<file path="src/rtl/tt_err_tracker.sv">
`default_nettype none
// ============================================================================
// tt_err_tracker : saturating mismatch counter with first-failure capture
// Revision       : 1.0
// ============================================================================
module tt_err_tracker #(
  parameter int N_IN  = 3,
  parameter int N_OUT = 1,
  parameter int ERR_W = 8
) (
  input  wire logic             clk,
  input  wire logic             rst_n,
  input  wire logic             clr_i,
  input  wire logic             cmp_en_i,
  input  wire logic             mismatch_i,
  input  wire logic [N_IN-1:0]  vec_i,
  input  wire logic [N_OUT-1:0] resp_i,
  output logic      [ERR_W-1:0] err_cnt_o,
  output logic                  fail_valid_o,
  output logic      [N_IN-1:0]  fail_vec_o,
  output logic      [N_OUT-1:0] fail_resp_o
);

  logic [ERR_W-1:0] err_q;
  logic             fail_valid_q;
  logic [N_IN-1:0]  fail_vec_q;
  logic [N_OUT-1:0] fail_resp_q;

  // Clearing leaves fail_vec/fail_resp untouched; fail_valid qualifies them.
  always_ff @(posedge clk or negedge rst_n) begin
    if (!rst_n) begin
      err_q        <= '0;
      fail_valid_q <= 1'b0;
      fail_vec_q   <= '0;
      fail_resp_q  <= '0;
    end else if (clr_i) begin
      err_q        <= '0;
      fail_valid_q <= 1'b0;
    end else if (cmp_en_i && mismatch_i) begin
      if (err_q != '1) err_q <= err_q + ERR_W'(1);
      if (!fail_valid_q) begin
        fail_valid_q <= 1'b1;
        fail_vec_q   <= vec_i;
        fail_resp_q  <= resp_i;
      end
    end
  end

  assign err_cnt_o    = err_q;
  assign fail_valid_o = fail_valid_q;
  assign fail_vec_o   = fail_vec_q;
  assign fail_resp_o  = fail_resp_q;

endmodule
`default_nettype wire

</file>
<file path="config.mk">
export PLATFORM = ihp-sg13g2
export DESIGN_NAME = tt_err_tracker
export DESIGN_NICKNAME = d
export VERILOG_FILES = /design/src/rtl/tt_err_tracker.sv
export SDC_FILE = /design/constraint.sdc
export NUM_CORES = 1
export LEC_CHECK = 0
export ABC_AREA = 1
export ABC_CLOCK_PERIOD_IN_PS = 1300
export BUFFER_PORTS_ARGS = -buffer_cell sg13g2_buf_4
export CORE_AREA = 25 25 88 91
export DETAILED_ROUTE_END_ITERATION = 7
export DIE_AREA = 0 0 113 116
export PLACE_DENSITY = 0.56
export SETUP_SLACK_MARGIN = 0.2
export SYNTH_ARGS = -nofsm -noshare
export SYNTH_HDL_FRONTEND = slang
export SYNTH_SLANG_ARGS = --single-unit
</file>
<file path="constraint.sdc">
create_clock -name clk -period 1.3 [get_ports clk]
set_input_delay 0.39 -clock clk [delete_from_list [all_inputs] [get_ports clk]]
set_output_delay 0.39 -clock clk [all_outputs]
set_load 0.02 [all_outputs]
</file>
<file path="ihp-sg13g2_excerpts/config.mk">
# Excerpt of ihp-sg13g2/config.mk
# A value set with ?= is a default, which the design's own settings replace.
export DONT_USE_CELLS += \
sg13g2_lgcp_1 \
sg13g2_sighold \
sg13g2_slgcp_1 \
sg13g2_dfrbp_2
export MIN_ROUTING_LAYER    ?= Metal2
export MAX_ROUTING_LAYER    ?= Metal5
</file>
<file path="ihp-sg13g2_excerpts/tech.lef">
# Excerpt of ihp-sg13g2/lef/sg13g2_tech.lef
LAYER Metal2
  TYPE ROUTING ;
  DIRECTION VERTICAL ;
  PITCH 0.48 ;
  WIDTH 0.20 ;
END Metal2
LAYER Metal3
  TYPE ROUTING ;
  DIRECTION HORIZONTAL ;
  PITCH 0.42 ;
  WIDTH 0.20 ;
END Metal3
LAYER Metal4
  TYPE ROUTING ;
  DIRECTION VERTICAL ;
  PITCH 0.48 ;
  WIDTH 0.20 ;
END Metal4
LAYER Metal5
  TYPE ROUTING ;
  DIRECTION HORIZONTAL ;
  PITCH 0.42 ;
  WIDTH 0.20 ;
END Metal5
# Excerpt of ihp-sg13g2/lef/sg13g2_stdcell.lef
SITE CoreSite
  CLASS CORE ;
  SIZE 0.48 BY 3.78 ;
END CoreSite
</file>
<file path="ihp-sg13g2_excerpts/setRC.tcl">
# Excerpt of ihp-sg13g2/setRC.tcl
# kohm/um and pF/um, for estimates until the routed wires are extracted.
set_layer_rc -layer Metal2 -resistance 2.53519E-03 -capacitance 1.69121E-04
set_layer_rc -layer Metal3 -resistance 1.54329E-03 -capacitance 1.82832E-04
set_layer_rc -layer Metal4 -resistance 6.31424E-04 -capacitance 1.66454E-04
set_layer_rc -layer Metal5 -resistance 6.84051E-04 -capacitance 8.57431E-05
set_wire_rc -signal -resistance 2.07259E-03 -capacitance 1.73072E-04
set_wire_rc -clock -resistance 2.48603E-03 -capacitance 1.44812E-04
</file>
<file path="ihp-sg13g2_excerpts/cells.lib">
/* Parts of the Liberty data used for synthesis and timing (excerpt, values as in the source). It
   holds, for a selection of cell families, the type with the most total area after synthesis of run
   1. Some cells of the worst setup path after synthesis of run 1 are included. Some of that path's
   arcs have their delay table, with only the index points near the path's slews and loads. The
   other tables are samples, cut to their first index points. Everything else is left out. */
/* ihp-sg13g2/lib/sg13g2_stdcell_typ_1p20V_25C.lib */
library (sg13g2_stdcell_typ_1p20V_25C) {
  delay_model : table_lookup;
  capacitive_load_unit (1,pf);
  leakage_power_unit : "1pW";
  time_unit : "1ns";
  voltage_unit : "1V";
  input_threshold_pct_fall : 50;
  input_threshold_pct_rise : 50;
  nom_temperature : 25;
  nom_voltage : 1.2;
  output_threshold_pct_fall : 50;
  output_threshold_pct_rise : 50;
  slew_lower_threshold_pct_fall : 20;
  slew_lower_threshold_pct_rise : 20;
  slew_upper_threshold_pct_fall : 80;
  slew_upper_threshold_pct_rise : 80;
  operating_conditions (sg13g2_stdcell_typ_1p20V_25C) {
    process : 1;
    temperature : 25;
    voltage : 1.2;
  }
  lu_table_template (TIMING_DELAY_7x7ds1) {
    variable_1 : input_net_transition;
    variable_2 : total_output_net_capacitance;
  }
  power_lut_template (passive_POWER_7x1ds1) {
    variable_1 : input_transition_time;
  }
  cell (sg13g2_dfrbpq_1) {
    area : 48.9888;
    cell_leakage_power : 510.516;
    pin (Q) {
      direction : "output";
      function : "IQ";
      timing () {
        related_pin : "CLK";
        timing_sense : non_unate;
        timing_type : rising_edge;
        cell_rise (TIMING_DELAY_7x7ds1) {
          index_1 ("0.0186, 0.0966");
          index_2 ("0.001, 0.0234, 0.039");
          values ( \
            "0.156312, 0.221556, 0.264872", \
            "0.193883, 0.259702, 0.303134" \
          );
        }
      }
    }
    pin (CLK) {
      direction : "input";
      capacitance : 0.00276968;
      rise_capacitance : 0.00296935;
      fall_capacitance : 0.00253673;
      internal_power () {
        rise_power (passive_POWER_7x1ds1) {
          index_1 ("0.0186, 0.0966, 0.174");
          values ( \
            "0.0110468, 0.0106605, 0.0106869" \
          );
        }
      }
    }
    pin (D) {
      direction : "input";
      capacitance : 0.00141962;
      rise_capacitance : 0.00140953;
      fall_capacitance : 0.00142972;
    }
    pin (RESET_B) {
      direction : "input";
      capacitance : 0.00508666;
      rise_capacitance : 0.00509659;
      fall_capacitance : 0.00507838;
    }
    ff (IQ,IQN) {
      clear : "RESET_B'";
      clocked_on : "CLK";
      next_state : "D";
    }
  }
  cell (sg13g2_inv_1) {
    area : 5.4432;
    cell_leakage_power : 63.0032;
    pin (Y) {
      direction : "output";
      function : "!(A)";
    }
    pin (A) {
      direction : "input";
      capacitance : 0.00286745;
      rise_capacitance : 0.0029192;
      fall_capacitance : 0.00281571;
    }
  }
  cell (sg13g2_mux2_1) {
    area : 18.144;
    cell_leakage_power : 246.339;
    pin (X) {
      direction : "output";
      function : "(!S*A0)+(S*A1)";
    }
    pin (A0) {
      direction : "input";
      capacitance : 0.00278055;
      rise_capacitance : 0.00282301;
      fall_capacitance : 0.00273808;
    }
    pin (A1) {
      direction : "input";
      capacitance : 0.00288461;
      rise_capacitance : 0.0029269;
      fall_capacitance : 0.00284232;
    }
    pin (S) {
      direction : "input";
      capacitance : 0.00505031;
      rise_capacitance : 0.00509659;
      fall_capacitance : 0.00500403;
    }
  }
  cell (sg13g2_nand2_1) {
    area : 7.2576;
    cell_leakage_power : 81.2456;
    pin (Y) {
      direction : "output";
      function : "!(A*B)";
      timing () {
        related_pin : "A";
        timing_sense : negative_unate;
        timing_type : combinational;
        cell_rise (TIMING_DELAY_7x7ds1) {
          index_1 ("0.0186, 0.0966");
          index_2 ("0.001, 0.0234, 0.039");
          values ( \
            "0.022718, 0.0868603, 0.130096", \
            "0.0437056, 0.129513, 0.174291" \
          );
        }
      }
    }
    pin (A) {
      direction : "input";
      capacitance : 0.00288593;
      rise_capacitance : 0.00292764;
      fall_capacitance : 0.00284422;
    }
    pin (B) {
      direction : "input";
      capacitance : 0.00297812;
      rise_capacitance : 0.00309603;
      fall_capacitance : 0.0028602;
    }
  }
  cell (sg13g2_nand2_2) {
    area : 10.8864;
    pin (Y) {
      direction : "output";
      function : "!(A*B)";
      timing () {
        related_pin : "A";
        timing_sense : negative_unate;
        timing_type : combinational;
        cell_rise (TIMING_DELAY_7x7ds1) {
          index_1 ("0.0966, 0.174");
          index_2 ("0.001, 0.0468");
          values ( \
            "0.0389719, 0.129352", \
            "0.0479238, 0.162963" \
          );
        }
        cell_fall (TIMING_DELAY_7x7ds1) {
          index_1 ("0.0186, 0.0966, 0.174");
          index_2 ("0.001, 0.0468, 0.078");
          values ( \
            "0.027759, 0.128487, 0.194985", \
            "0.0486642, 0.169885, 0.237191", \
            "0.0604594, 0.205843, 0.277278" \
          );
        }
      }
    }
    pin (A) {
      direction : "input";
      capacitance : 0.00559162;
      rise_capacitance : 0.00568422;
      fall_capacitance : 0.00549903;
    }
    pin (B) {
      direction : "input";
      capacitance : 0.00571313;
      rise_capacitance : 0.00595231;
      fall_capacitance : 0.00547395;
    }
  }
  cell (sg13g2_nand3_1) {
    area : 9.072;
    pin (Y) {
      direction : "output";
      function : "!(A*B*C)";
      timing () {
        related_pin : "C";
        timing_sense : negative_unate;
        timing_type : combinational;
        cell_fall (TIMING_DELAY_7x7ds1) {
          index_1 ("0.0966, 0.174, 0.3294");
          index_2 ("0.001, 0.0234");
          values ( \
            "0.0828929, 0.223763", \
            "0.099889, 0.250183", \
            "0.123249, 0.295429" \
          );
        }
      }
    }
    pin (A) {
      direction : "input";
      capacitance : 0.00287977;
      rise_capacitance : 0.00291574;
      fall_capacitance : 0.0028438;
    }
    pin (B) {
      direction : "input";
      capacitance : 0.00300949;
      rise_capacitance : 0.00311491;
      fall_capacitance : 0.00290407;
    }
    pin (C) {
      direction : "input";
      capacitance : 0.00297917;
      rise_capacitance : 0.00310025;
      fall_capacitance : 0.00285809;
    }
  }
  cell (sg13g2_nand4_1) {
    area : 10.8864;
    pin (Y) {
      direction : "output";
      function : "!(A*B*C*D)";
      timing () {
        related_pin : "A";
        timing_sense : negative_unate;
        timing_type : combinational;
        cell_fall (TIMING_DELAY_7x7ds1) {
          index_1 ("0.0186, 0.0966, 0.174");
          index_2 ("0.001, 0.0234");
          values ( \
            "0.0571422, 0.23621", \
            "0.0832838, 0.269501", \
            "0.101703, 0.302745" \
          );
        }
      }
    }
    pin (A) {
      direction : "input";
      capacitance : 0.00287103;
      rise_capacitance : 0.00290247;
      fall_capacitance : 0.00283958;
    }
    pin (B) {
      direction : "input";
      capacitance : 0.00301034;
      rise_capacitance : 0.00310698;
      fall_capacitance : 0.00291369;
    }
    pin (C) {
      direction : "input";
      capacitance : 0.00302907;
      rise_capacitance : 0.00313842;
      fall_capacitance : 0.00291972;
    }
    pin (D) {
      direction : "input";
      capacitance : 0.00299934;
      rise_capacitance : 0.00312127;
      fall_capacitance : 0.00287742;
    }
  }
  cell (sg13g2_nor2_1) {
    area : 7.2576;
    cell_leakage_power : 82.9235;
    pin (Y) {
      direction : "output";
      function : "!(A+B)";
    }
    pin (A) {
      direction : "input";
      capacitance : 0.00304068;
      rise_capacitance : 0.00301218;
      fall_capacitance : 0.00306918;
    }
    pin (B) {
      direction : "input";
      capacitance : 0.00291906;
      rise_capacitance : 0.00299277;
      fall_capacitance : 0.00284534;
    }
  }
  cell (sg13g2_nor3_2) {
    area : 16.3296;
    pin (Y) {
      direction : "output";
      function : "!(A+B+C)";
      timing () {
        related_pin : "C";
        timing_sense : negative_unate;
        timing_type : combinational;
        cell_rise (TIMING_DELAY_7x7ds1) {
          index_1 ("0.0186, 0.0966, 0.174, 0.3294");
          index_2 ("0.001, 0.0468, 0.078");
          values ( \
            "0.0462979, 0.253526, 0.390759", \
            "0.0695274, 0.282839, 0.420789", \
            "0.0837911, 0.313448, 0.451341", \
            "0.103388, 0.372808, 0.514885" \
          );
        }
      }
    }
    pin (A) {
      direction : "input";
      capacitance : 0.00575969;
      rise_capacitance : 0.00569391;
      fall_capacitance : 0.00582547;
    }
    pin (B) {
      direction : "input";
      capacitance : 0.0057518;
      rise_capacitance : 0.00575015;
      fall_capacitance : 0.00575344;
    }
    pin (C) {
      direction : "input";
      capacitance : 0.00557185;
      rise_capacitance : 0.00574315;
      fall_capacitance : 0.00540054;
    }
  }
}
</file>
# Cells and area after synthesis of run 1, for the excerpt's cell types
# synth_cells_by_type
lib_cell	n	area_um2
dfrbpq_1	13	636.9
nand2_1	16	116.1
nand3_1	10	90.7
mux2_1	4	72.6
inv_1	10	54.4
nor2_1	7	50.8
nand2_2	2	21.8
nand4_1	2	21.8
nor3_2	1	16.3
types not in the excerpt (3)	9	79.8
all cells	74	1161.2

# Worst setup path after synthesis of run 1, arc by arc
# OpenSTA, ideal clock, no wires.
# synth_path_start
kind	flip-flop to flip-flop
launch_clock_arrival_ns	0.0000
# synth_arcs
lib_cell	arc	edge_in_out	input_slew_ns	output_load_pF	cell_delay_ns
dfrbpq_1	CLK -> Q	rise -> rise	0.0000	0.0352	0.2452
nand3_1	C -> Y	rise -> fall	0.1504	0.0111	0.1609
nor3_2	C -> Y	fall -> rise	0.1273	0.0118	0.1272
nand4_1	A -> Y	rise -> fall	0.1236	0.0112	0.1767
nand2_2	A -> Y	fall -> rise	0.1674	0.0232	0.1018
nand2_2	A -> Y	rise -> fall	0.0824	0.0142	0.0788
nand2_1	A -> Y	fall -> rise	0.0638	0.0029	0.0415
nand2_1	A -> Y	rise -> fall	0.0316	0.0014	0.0358
# synth_path_end
arrival_time_ns	0.9680
required_ns	1.1807
path_slack_ns	0.2127

==> results of run 1 <==
[flip-flops by register name (all words and copies together), names as in the netlist]
signal        count
fail_vec_o        3
fail_valid_o      1
fail_resp_o       1
err_cnt_o         8
[final cells by class]
class	instances	share of cell area
Clock buffer	3	0.0170
Timing Repair Buffer	33	0.247
Sequential cell	13	0.400
Inverter	11	0.0385
Multi-Input combinational cell	50	0.294
Clock inverter	1	0.00340
[critical path: stages, from the launching register on]
cell,delay [ns]
dfrbpq_2,0.21
buf_1,0.13
buf_4,0.13
[placed cells by master (no fill, tap or decap)]
cell type,netlist,final
a21oi_1,3,3
mux2_1,4,4
nand2_1,16,14
dfrbpq_1,13,11
buf_2,0,5
inv_1,10,11
inv_2,1,1
nor3_1,5,5
dfrbpq_2,0,2
nor2_1,7,7
nand2_2,2,4
buf_1,0,10
nand4_1,2,2
buf_4,0,21
nand3_1,10,10
nor3_2,1,1
[metrics by stage]
step           utilization  hold slack, ns
5_1_grt              0.399           0.352
2_1_floorplan            -           0.343
4_1_cts              0.395           0.337
6_report             0.399           0.328
3_5_place_dp         0.373           0.312
3_3_place_gp         0.373           0.308
[power groups by stage]
| stage | Sequential, W | Combinational [W] | Clock, W |
|---|---|---|---|
| 2_1_floorplan | 0.000622 | 0.0000306 | 0 |
| 3_3_place_gp | 0.000603 | 0.000125 | 0 |
| 3_5_place_dp | 0.000603 | 0.000127 | 0 |
| 4_1_cts | 0.000590 | 0.000133 | 0.000141 |
| 5_1_grt | 0.000592 | 0.000143 | 0.000155 |
| 6_report | 0.000590 | 0.000131 | 0.000133 |
[kinds of logic (layout without fill, tap and decap cells)]
kind of cell           Yosys count  after routing
AO/OA/AOI/OAI                    3              3
multiplexers                     4              4
flip-flops                      13             13
AND/OR/NAND/NOR                 43             43
buffers and inverters           11             48
[repair_timing]
action	in CTS	in global routing
setup endpoints to repair	7	9
hold buffers	0	0
setup buffers	7	1
pin swaps	3	4
resized for setup	1	3
[path summary, 6_finish.rpt]
check | end | slack, ns | depth (start not counted)
min | fail_valid_o | 0.33 | 2
min reg2reg | fail_valid_o | 0.33 | 2
max | err_cnt_o[0] | 0.26 | 2
max reg2reg | err_cnt_o[1] | 0.27 | 7
max in group asynchronous | fail_valid_o | 0.68 | 2
min in group asynchronous | err_cnt_o[5] | 0.40 | 1
[layer usage]
layer   part of all wire  vias to the layer above  track usage
Metal5                 0                        -            0
Metal4            0.0064                        0            0
Metal3              0.44                        4       0.0487
Metal2              0.55                      256       0.0700
Metal1                 -                      329            -
==> results.ini, run 1 <==
[min_path]
hp-start = fail_valid_o
hold_path_class = reg -> reg

[yosys]
yosysWarnings = 1
synth_ff_type = dfrbpq_1
yosys-top-cells-count = nand2_1, dfrbpq_1, inv_1, nand3_1, nor2_1
seq_area_frac_synth = 0.548
synth.most_common_cell = nand2_1
synth.avg_cell_area_sq_um = 15.7
synth_comb_area_leader = simple AND/OR/NAND/NOR gates
syn_inst = 74
synth.largest_area_cell = dfrbpq_1
ys_types = 12
synth-xor-area-share = 0
synthTopCellsByArea = dfrbpq_1, nand2_1, nand3_1, mux2_1, inv_1
synth_simple_gate_area_share = 0.313
synthMuxAreaShare = 0.0625
synth_fp_nets = 83
synthesis.area_sq_um = 1160
synth_compound_gate_area_share = 0.0234
synth_top_area_share = 0.548
ys_ff_latch = 13

[critical_path]
arrival_ns = 0.65
reg2reg_from = err_cnt_o[1]
cp-start-kind = register
criticalPathCategory = reg -> out
critPathCaptureType = output port
critPathRequiredTime_ns = 0.91
path_max_fanout = 5
crit_start = err_cnt_o[0]

[floorplan]
io_pins = 22
start_util = 0.290
die_area_sq_um = 13100
core_area_sq_um = 4010
die_w_microns = 113
rows = 17
tap_cells = 0
die_h_microns = 116

[detailed_routing]
finalWirelength_mm = 2.65
wl_metal4_microns = 17
drt_iter0_drc = 70
routedWlPerCell_microns = 23.9
dr_total_vias = 589
detail-route-antenna-nets = 0
drcViolationCount = 0
dr.pass1.iters = 3
metal2_length_mm = 1.46
via_per_inst = 5.31
dr_wl_metal3_mm = 1.17

[sta]
fin_crit_sh = 0.803
final-hold-violation-count = 0
finalClockSkew_ns = 0.00963
fmax_mhz = 958
relSlewSlack = 0.909
worstMarginPinSlew_ns = 0.228
setup_tns_ns = 0
slew_viol_final = 0
rsz0062_at_grt = yes
fin_ws_ns = 0.257
drv_fanout = 0
finalCriticalPeriod_ns = 1.04
setup_violations = 0

[power_and_ir_drop]
switching_power_w = 0.000158
clock_power_share = 0.156
finalPower_w = 0.000855
power_frac_comb = 0.153
p_per_area_nw_per_um2 = 534
sequentialPowerShare = 0.691
leakage_nw = 157
intPower_w = 0.000696
worst_ir_drop_vdd_uv = 3000
p_sw_frac = 0.185

[global_route]
grt_usage = 0.0292
grt_pass1_vias = 631
grt_max_degree = 9
grt_pass1_wl_mm = 4.10
overflow = 0
grt_antenna_before_repair = 0

[place]
gp_congestion = 0.514
place_ws_ns = 0.0152
numPortBuffers = 21
placed_area_sq_um = 1500
dp_hpwl_mm = 2.01
dp.cells = 99

[finish]
layout.nets = 121
n_antenna_cell = 0
finalNonFillerCells = 111
area_growth_pct = 37.8
multi_input_area_sq_um = 470
final_layout_size_suffix_gt1_frac = 0.306
fillerInstances = 266
fin_area_sq_um = 1600
ff_latch_area_sq_um = 640

[cts]
clock-sinks = 13
cts_buffers = 3
cts_htree_levels = 1
clk_latency_ns = 0.18
cts.clk_slew.worst_paths_ns = 0.08
clockBufferDepth = 2
cts_root_buf = buf_2
cts_tree = built

[flow_run]
maxCapViolations = 0

[run_status]
status = finished, final reports clean

No activity file was read; power rests on OpenSTA's default activity.
==> run 2: changes to the inputs <==
--- a/config.mk
+++ b/config.mk
@@ -6,7 +6,7 @@
 export NUM_CORES = 1
 export LEC_CHECK = 0
 export ABC_AREA = 1
-export ABC_CLOCK_PERIOD_IN_PS = 1300
+export ABC_CLOCK_PERIOD_IN_PS = 1100
 export BUFFER_PORTS_ARGS = -buffer_cell sg13g2_buf_4
 export CORE_AREA = 25 25 88 91
 export DETAILED_ROUTE_END_ITERATION = 7
==> constraint.sdc (replaced) <==
create_clock -name clk -period 1.1 [get_ports clk]
set_input_delay 0.33 -clock clk [delete_from_list [all_inputs] [get_ports clk]]
set_output_delay 0.33 -clock clk [all_outputs]
set_load 0.02 [all_outputs]
==> results.ini, run 2 (synthesized netlist as in run 1, its figures left out) <==
[cts]
cts_buffers = 3  ; unchanged
clk_latency_ns = 0.18  ; about the same
cts_htree_levels = 1  ; unchanged
cts_root_buf = buf_2
cts-hold-fix-buffers = 0  ; unchanged
cts.clk_slew.worst_paths_ns = 0.08  ; about the same
clock-sinks = 13  ; unchanged
cts_tree = built
clockBufferDepth = 2  ; unchanged

[finish]
layout.nets = 125  ; +3.3%
final_layout_size_suffix_gt1_frac = 0.374  ; +0.0676
final_util = 0.417  ; +0.0176
layout_common_cells = buf_4, nand2_1, buf_1
area_growth_pct = 43.9
final_common_cell = buf_4
largest_reg_flops = 8  ; unchanged
fillerInstances = 269  ; +1.1%
n_antenna_cell = 0  ; unchanged
fin_area_sq_um = 1670  ; +4.4%

[critical_path]
cp-start-kind = register
path_cells = nand3_1 -> nor3_2 -> nand4_1 -> nand2_2 -> nand2_2 -> nand2_1 -> nand2_1
arrival_ns = 1.08  ; +0.43 ns
worst_r2r_path_depth = 7  ; unchanged
criticalPathCategory = reg -> reg
r2r_setup_slack_ns = 0.09  ; -0.18 ns
timing.rr.end = err_cnt_o[5]
critPathRequiredTime_ns = 1.17  ; +0.26 ns
path_buf_inv = 0  ; -2
critPathCaptureType = register
cpPeakStageDelay_ns = 0.20  ; about the same
crit_start = err_cnt_o[2]
cp_top_family = simple AND/OR/NAND/NOR gates
reg2reg_from = err_cnt_o[2]
slowest_stage = dfrbpq_2
path_max_fanout = 6  ; +1

[global_route]
grt_pass1_wl_mm = 4.22  ; +3.0%
grt_max_degree = 9  ; unchanged
grt_usage = 0.0295  ; +0.000313
grt_antenna_before_repair = 0  ; unchanged
overflow = 0  ; unchanged
grt_pass1_vias = 637  ; +0.95%

[floorplan]
tap_cells = 0  ; unchanged
core_area_sq_um = 4010  ; unchanged
die_h_microns = 116  ; unchanged
start_util = 0.290  ; unchanged
io_pins = 22  ; unchanged
die_area_sq_um = 13100  ; unchanged
rows = 17  ; unchanged
die_w_microns = 113  ; unchanged

[place]
placed_area_sq_um = 1560  ; +4.4%
dp_hpwl_mm = 2.04  ; +1.6%
gp_congestion = 0.496  ; -3.5%
numPortBuffers = 21  ; unchanged

[detailed_routing]
via_per_inst = 5.18  ; -2.3%
drt_iter0_drc = 43  ; -39%
routedWlPerCell_microns = 22.7  ; -4.9%
dr.pass1.iters = 3  ; unchanged
dr_total_vias = 596  ; +1.2%
metal2_length_mm = 1.46  ; -0.27%
finalWirelength_mm = 2.61  ; -1.5%
detail-route-antenna-nets = 0  ; unchanged
dr_wl_metal3_mm = 1.12  ; -4.1%
wl_metal4_microns = 30  ; +76%
drcViolationCount = 0  ; unchanged

[sta]
slew_viol_final = 0  ; unchanged
setup_violations = 0  ; unchanged
rsz0062_at_grt = yes
final-hold-violation-count = 0  ; unchanged
worstMarginPinSlew_ns = 0.244  ; +0.0160 ns
finalClockSkew_ns = 0.00434  ; -0.00529 ns
relSlewSlack = 0.903  ; -0.00639
drv_fanout = 0  ; unchanged
whs_ns = 0.305  ; -0.0232 ns
finalCriticalPeriod_ns = 1.01
fmax_mhz = 987
fin_crit_sh = 0.921

[min_path]
min_to = fail_valid_o
hold_depth = 2  ; unchanged
hp-start = clr_i
hold_path_class = in -> reg

[power_and_ir_drop]
worst_ir_drop_vdd_uv = 2190  ; -27%
finalPower_w = 0.00102  ; +20%
leakage_nw = 153  ; -2.4%
p_per_area_nw_per_um2 = 612  ; +15%

[flow_run]
maxCapViolations = 0  ; unchanged

[run_status]
status = finished, final reports clean

-- run 2: changes by cell type in the layout (fill, tap and decap cells not counted), sizes merged --
cell / previous run / this run
buf: 36 / 40
-- run 2: layer usage --
| layer | vias up | track usage | share of wire |
|---|---|---|---|
| Metal1 | 334 | - | - |
| Metal2 | 254 | 0.0767 | 0.56 |
| Metal3 | 8 | 0.0445 | 0.43 |
| Metal5 | - | 0 | 0 |
| Metal4 | 0 | 0 | 0.011 |
-- run 2: worst max-delay path by stage --
stage                     to  slack [ns]  depth (start not counted)
3_3_place_gp     fail_resp_o        0.05                          5
4_1_cts         err_cnt_o[3]        0.10                          7
3_5_place_dp   fail_vec_o[1]        0.02                          5
6_report        err_cnt_o[5]        0.09                          7
2_1_floorplan   err_cnt_o[5]        0.06                          7
5_1_grt         err_cnt_o[1]       -0.03                          7
-- run 2: final cells by class --
cell class              instances  area (sq um)  share of cell area
clock buffers                   3          27.2              0.0163
flip-flops and latches         13           646               0.387
multi-input cells              50           477               0.286
inverters                      11          67.1              0.0402
clock inverters                 1          5.44             0.00326
repair buffers                 37           448               0.268
-- run 2: worst register-to-register path: cells and delay by family, from the launching register on --
kind / cells / stage delay (ns)
DFF: 1 / 0.20
and+or+nand+nor: 7 / 0.71
-- run 2: per-stage QoR --
step	TNS [ns]	std cells	setup slack [ns]
final	0	115	0.0864
after global routing	-0.112	115	-0.0269
after CTS	0	114	0.101
after detailed placement	0	105	0.0240
after global placement	0	105	0.0546
after floorplan	0	74	0.0572
-- run 2: repair_timing --
| action | CTS | global route |
|---|---|---|
| pin swaps | 7 | 5 |
| gates resized for setup | 2 | 7 |
| setup buffers | 5 | 1 |
| endpoints found under the setup margin | 10 | 16 |
-- run 2: power by group --
| group | switching (W) | internal, W |
|---|---|---|
| Clock | 0.000101 | 0.0000578 |
| Sequential | 0.0000137 | 0.000685 |
| Combinational | 0.0000762 | 0.0000882 |
==> run 3: changes to the inputs <==
==> constraint.sdc (replaced) <==
create_clock -name clk -period 1.1 [get_ports clk]
set_input_delay 0.33 -clock clk [delete_from_list [all_inputs] [get_ports clk]]
set_output_delay 0.33 -clock clk [all_outputs]
set_load 0.005 [all_outputs]
==> results.ini, run 3 (synthesized netlist as in run 1, its figures left out) <==
[run_status]
status = finished, final reports clean

[critical_path]
path_buf_inv = 0  ; unchanged
cp-start-kind = register
criticalPathCategory = reg -> reg
critPathCaptureType = register
slowest_stage = dfrbpq_2
cpPeakStageDelay_ns = 0.20  ; about the same
arrival_ns = 1.09  ; about the same
path_max_fanout = 5  ; -1
critPathRequiredTime_ns = 1.16  ; about the same
cp_top_family = simple AND/OR/NAND/NOR gates
path_cells = nand3_1 -> nor3_2 -> nand4_1 -> nand2_2 -> nand2_2 -> nand2_1 -> nand2_1

[cts]
clk_latency_ns = 0.17  ; about the same
clock-sinks = 13  ; unchanged
cts_tree = built
cts.clk_slew.worst_paths_ns = 0.07  ; about the same
clockBufferDepth = 2  ; unchanged
cts_htree_levels = 1  ; unchanged
cts_buffers = 3  ; unchanged
cts_root_buf = buf_2
cts-hold-fix-buffers = 0  ; unchanged

[place]
numPortBuffers = 21  ; unchanged
dp_hpwl_mm = 1.98  ; -3.1%
place_ws_ns = 0.0645  ; +0.0405 ns
gp_congestion = 0.515  ; +3.9%

[power_and_ir_drop]
worst_ir_drop_vdd_uv = 6480  ; +200%
p_per_area_nw_per_um2 = 585  ; -4.3%
leakage_nw = 155  ; +0.82%

[detailed_routing]
drt_iter0_drc = 30  ; -30%
via_per_inst = 5.09  ; -1.8%
finalWirelength_mm = 2.50  ; -4.2%
dr_total_vias = 585  ; -1.8%
drcViolationCount = 0  ; unchanged
detail-route-antenna-nets = 0  ; unchanged
dr.pass1.iters = 4  ; +1
routedWlPerCell_microns = 21.7  ; -4.2%

[sta]
drv_fanout = 0  ; unchanged
worstMarginPinSlew_ns = 0.220  ; -0.0245 ns
final-hold-violation-count = 0  ; unchanged
slew_viol_final = 0  ; unchanged
setup_violations = 0  ; unchanged
finalCriticalPeriod_ns = 1.02  ; +0.00733 ns
rsz0062_at_grt = yes
fin_crit_sh = 0.928  ; +0.00666
fin_ws_ns = 0.0790  ; -0.00733 ns
setup_tns_ns = 0  ; unchanged
finalClockSkew_ns = 0.00322  ; -0.00112 ns
fmax_mhz = 979  ; -0.72%
relSlewSlack = 0.912  ; +0.00975

[global_route]
grt_max_degree = 9  ; unchanged
overflow = 0  ; unchanged
grt_pass1_vias = 567  ; -11%
grt_usage = 0.0269  ; -0.00258
grt_pass1_wl_mm = 3.74  ; -11%
grt_antenna_before_repair = 0  ; unchanged

[finish]
final_layout_size_suffix_gt1_frac = 0.374  ; unchanged
n_antenna_cell = 0  ; unchanged
largest_reg_flops = 8  ; unchanged
final_common_cell = buf_4
area_growth_pct = 45.6
layout_common_cells = buf_4, nand2_1, dfrbpq_1
layout.nets = 125  ; unchanged

[floorplan]
core_area_sq_um = 4010  ; unchanged
rows = 17  ; unchanged
tap_cells = 0  ; unchanged
io_pins = 22  ; unchanged
die_area_sq_um = 13100  ; unchanged
die_h_microns = 116  ; unchanged
start_util = 0.290  ; unchanged
die_w_microns = 113  ; unchanged

[flow_run]
maxCapViolations = 0  ; unchanged

[min_path]
hold_path_class = in -> reg

run 3: final timing paths:
check,start,endpoint,slack (ns),depth (start not counted)
setup reg to reg,err_cnt_o[0],err_cnt_o[5],0.08,7
min in group asynchronous,rst_n,err_cnt_o[3],0.36,1
hold / removal,clr_i,err_cnt_o[7],0.32,2
setup / recovery,err_cnt_o[0],err_cnt_o[5],0.08,7
max in group asynchronous,rst_n,fail_resp_o,0.55,2
hold reg to reg,fail_valid_o,fail_valid_o,0.32,2
run 3: cell type report:
cell class              instances  area (sq um)
multi-input cells              50           477
clock inverters                 1          5.44
inverters                      11          67.1
flip-flops and latches         13           640
repair buffers                 37           474
fillers                       256          2320
clock buffers                   3          27.2
run 3: repair_timing:
item,CTS,global route
pin swaps,3,3
setup buffers,5,3
cloned,0,0
endpoints found under the setup margin,11,12
resized for setup,3,6
run 3: metrics by stage:
stage | instance area, sq um | power, W | instances | utilization | hold WS (ns)
floorplan | 1170 | 0.000751 | 74 | - | 0.289
global placement | 1540 | 0.000841 | 103 | 0.384 | 0.308
detailed placement | 1540 | 0.000843 | 103 | 0.384 | 0.312
CTS | 1640 | 0.000998 | 112 | 0.409 | 0.312
global route | 1690 | 0.00104 | 115 | 0.422 | 0.312
finish | 1690 | 0.000990 | 115 | 0.422 | 0.317
run 3: metal layers:
metal / vias to the layer above / global-route usage / part of all wire / wire length [microns]
Metal1: 334 / - / - / -
Metal2: 235 / 0.0665 / 0.55 / 1360
Metal3: 16 / 0.0434 / 0.42 / 1060
Metal4: 0 / 0 / 0.032 / 79
Metal5: - / 0 / 0 / 0
run 3: report_power, final:
part / switching (W) / total (W) / internal (W)
Combinational: 0.0000512 / 0.000140 / 0.0000889
Sequential: 0.0000138 / 0.000699 / 0.000686
Clock: 0.0000925 / 0.000150 / 0.0000576
Total: 0.000157 / 0.000990 / 0.000832
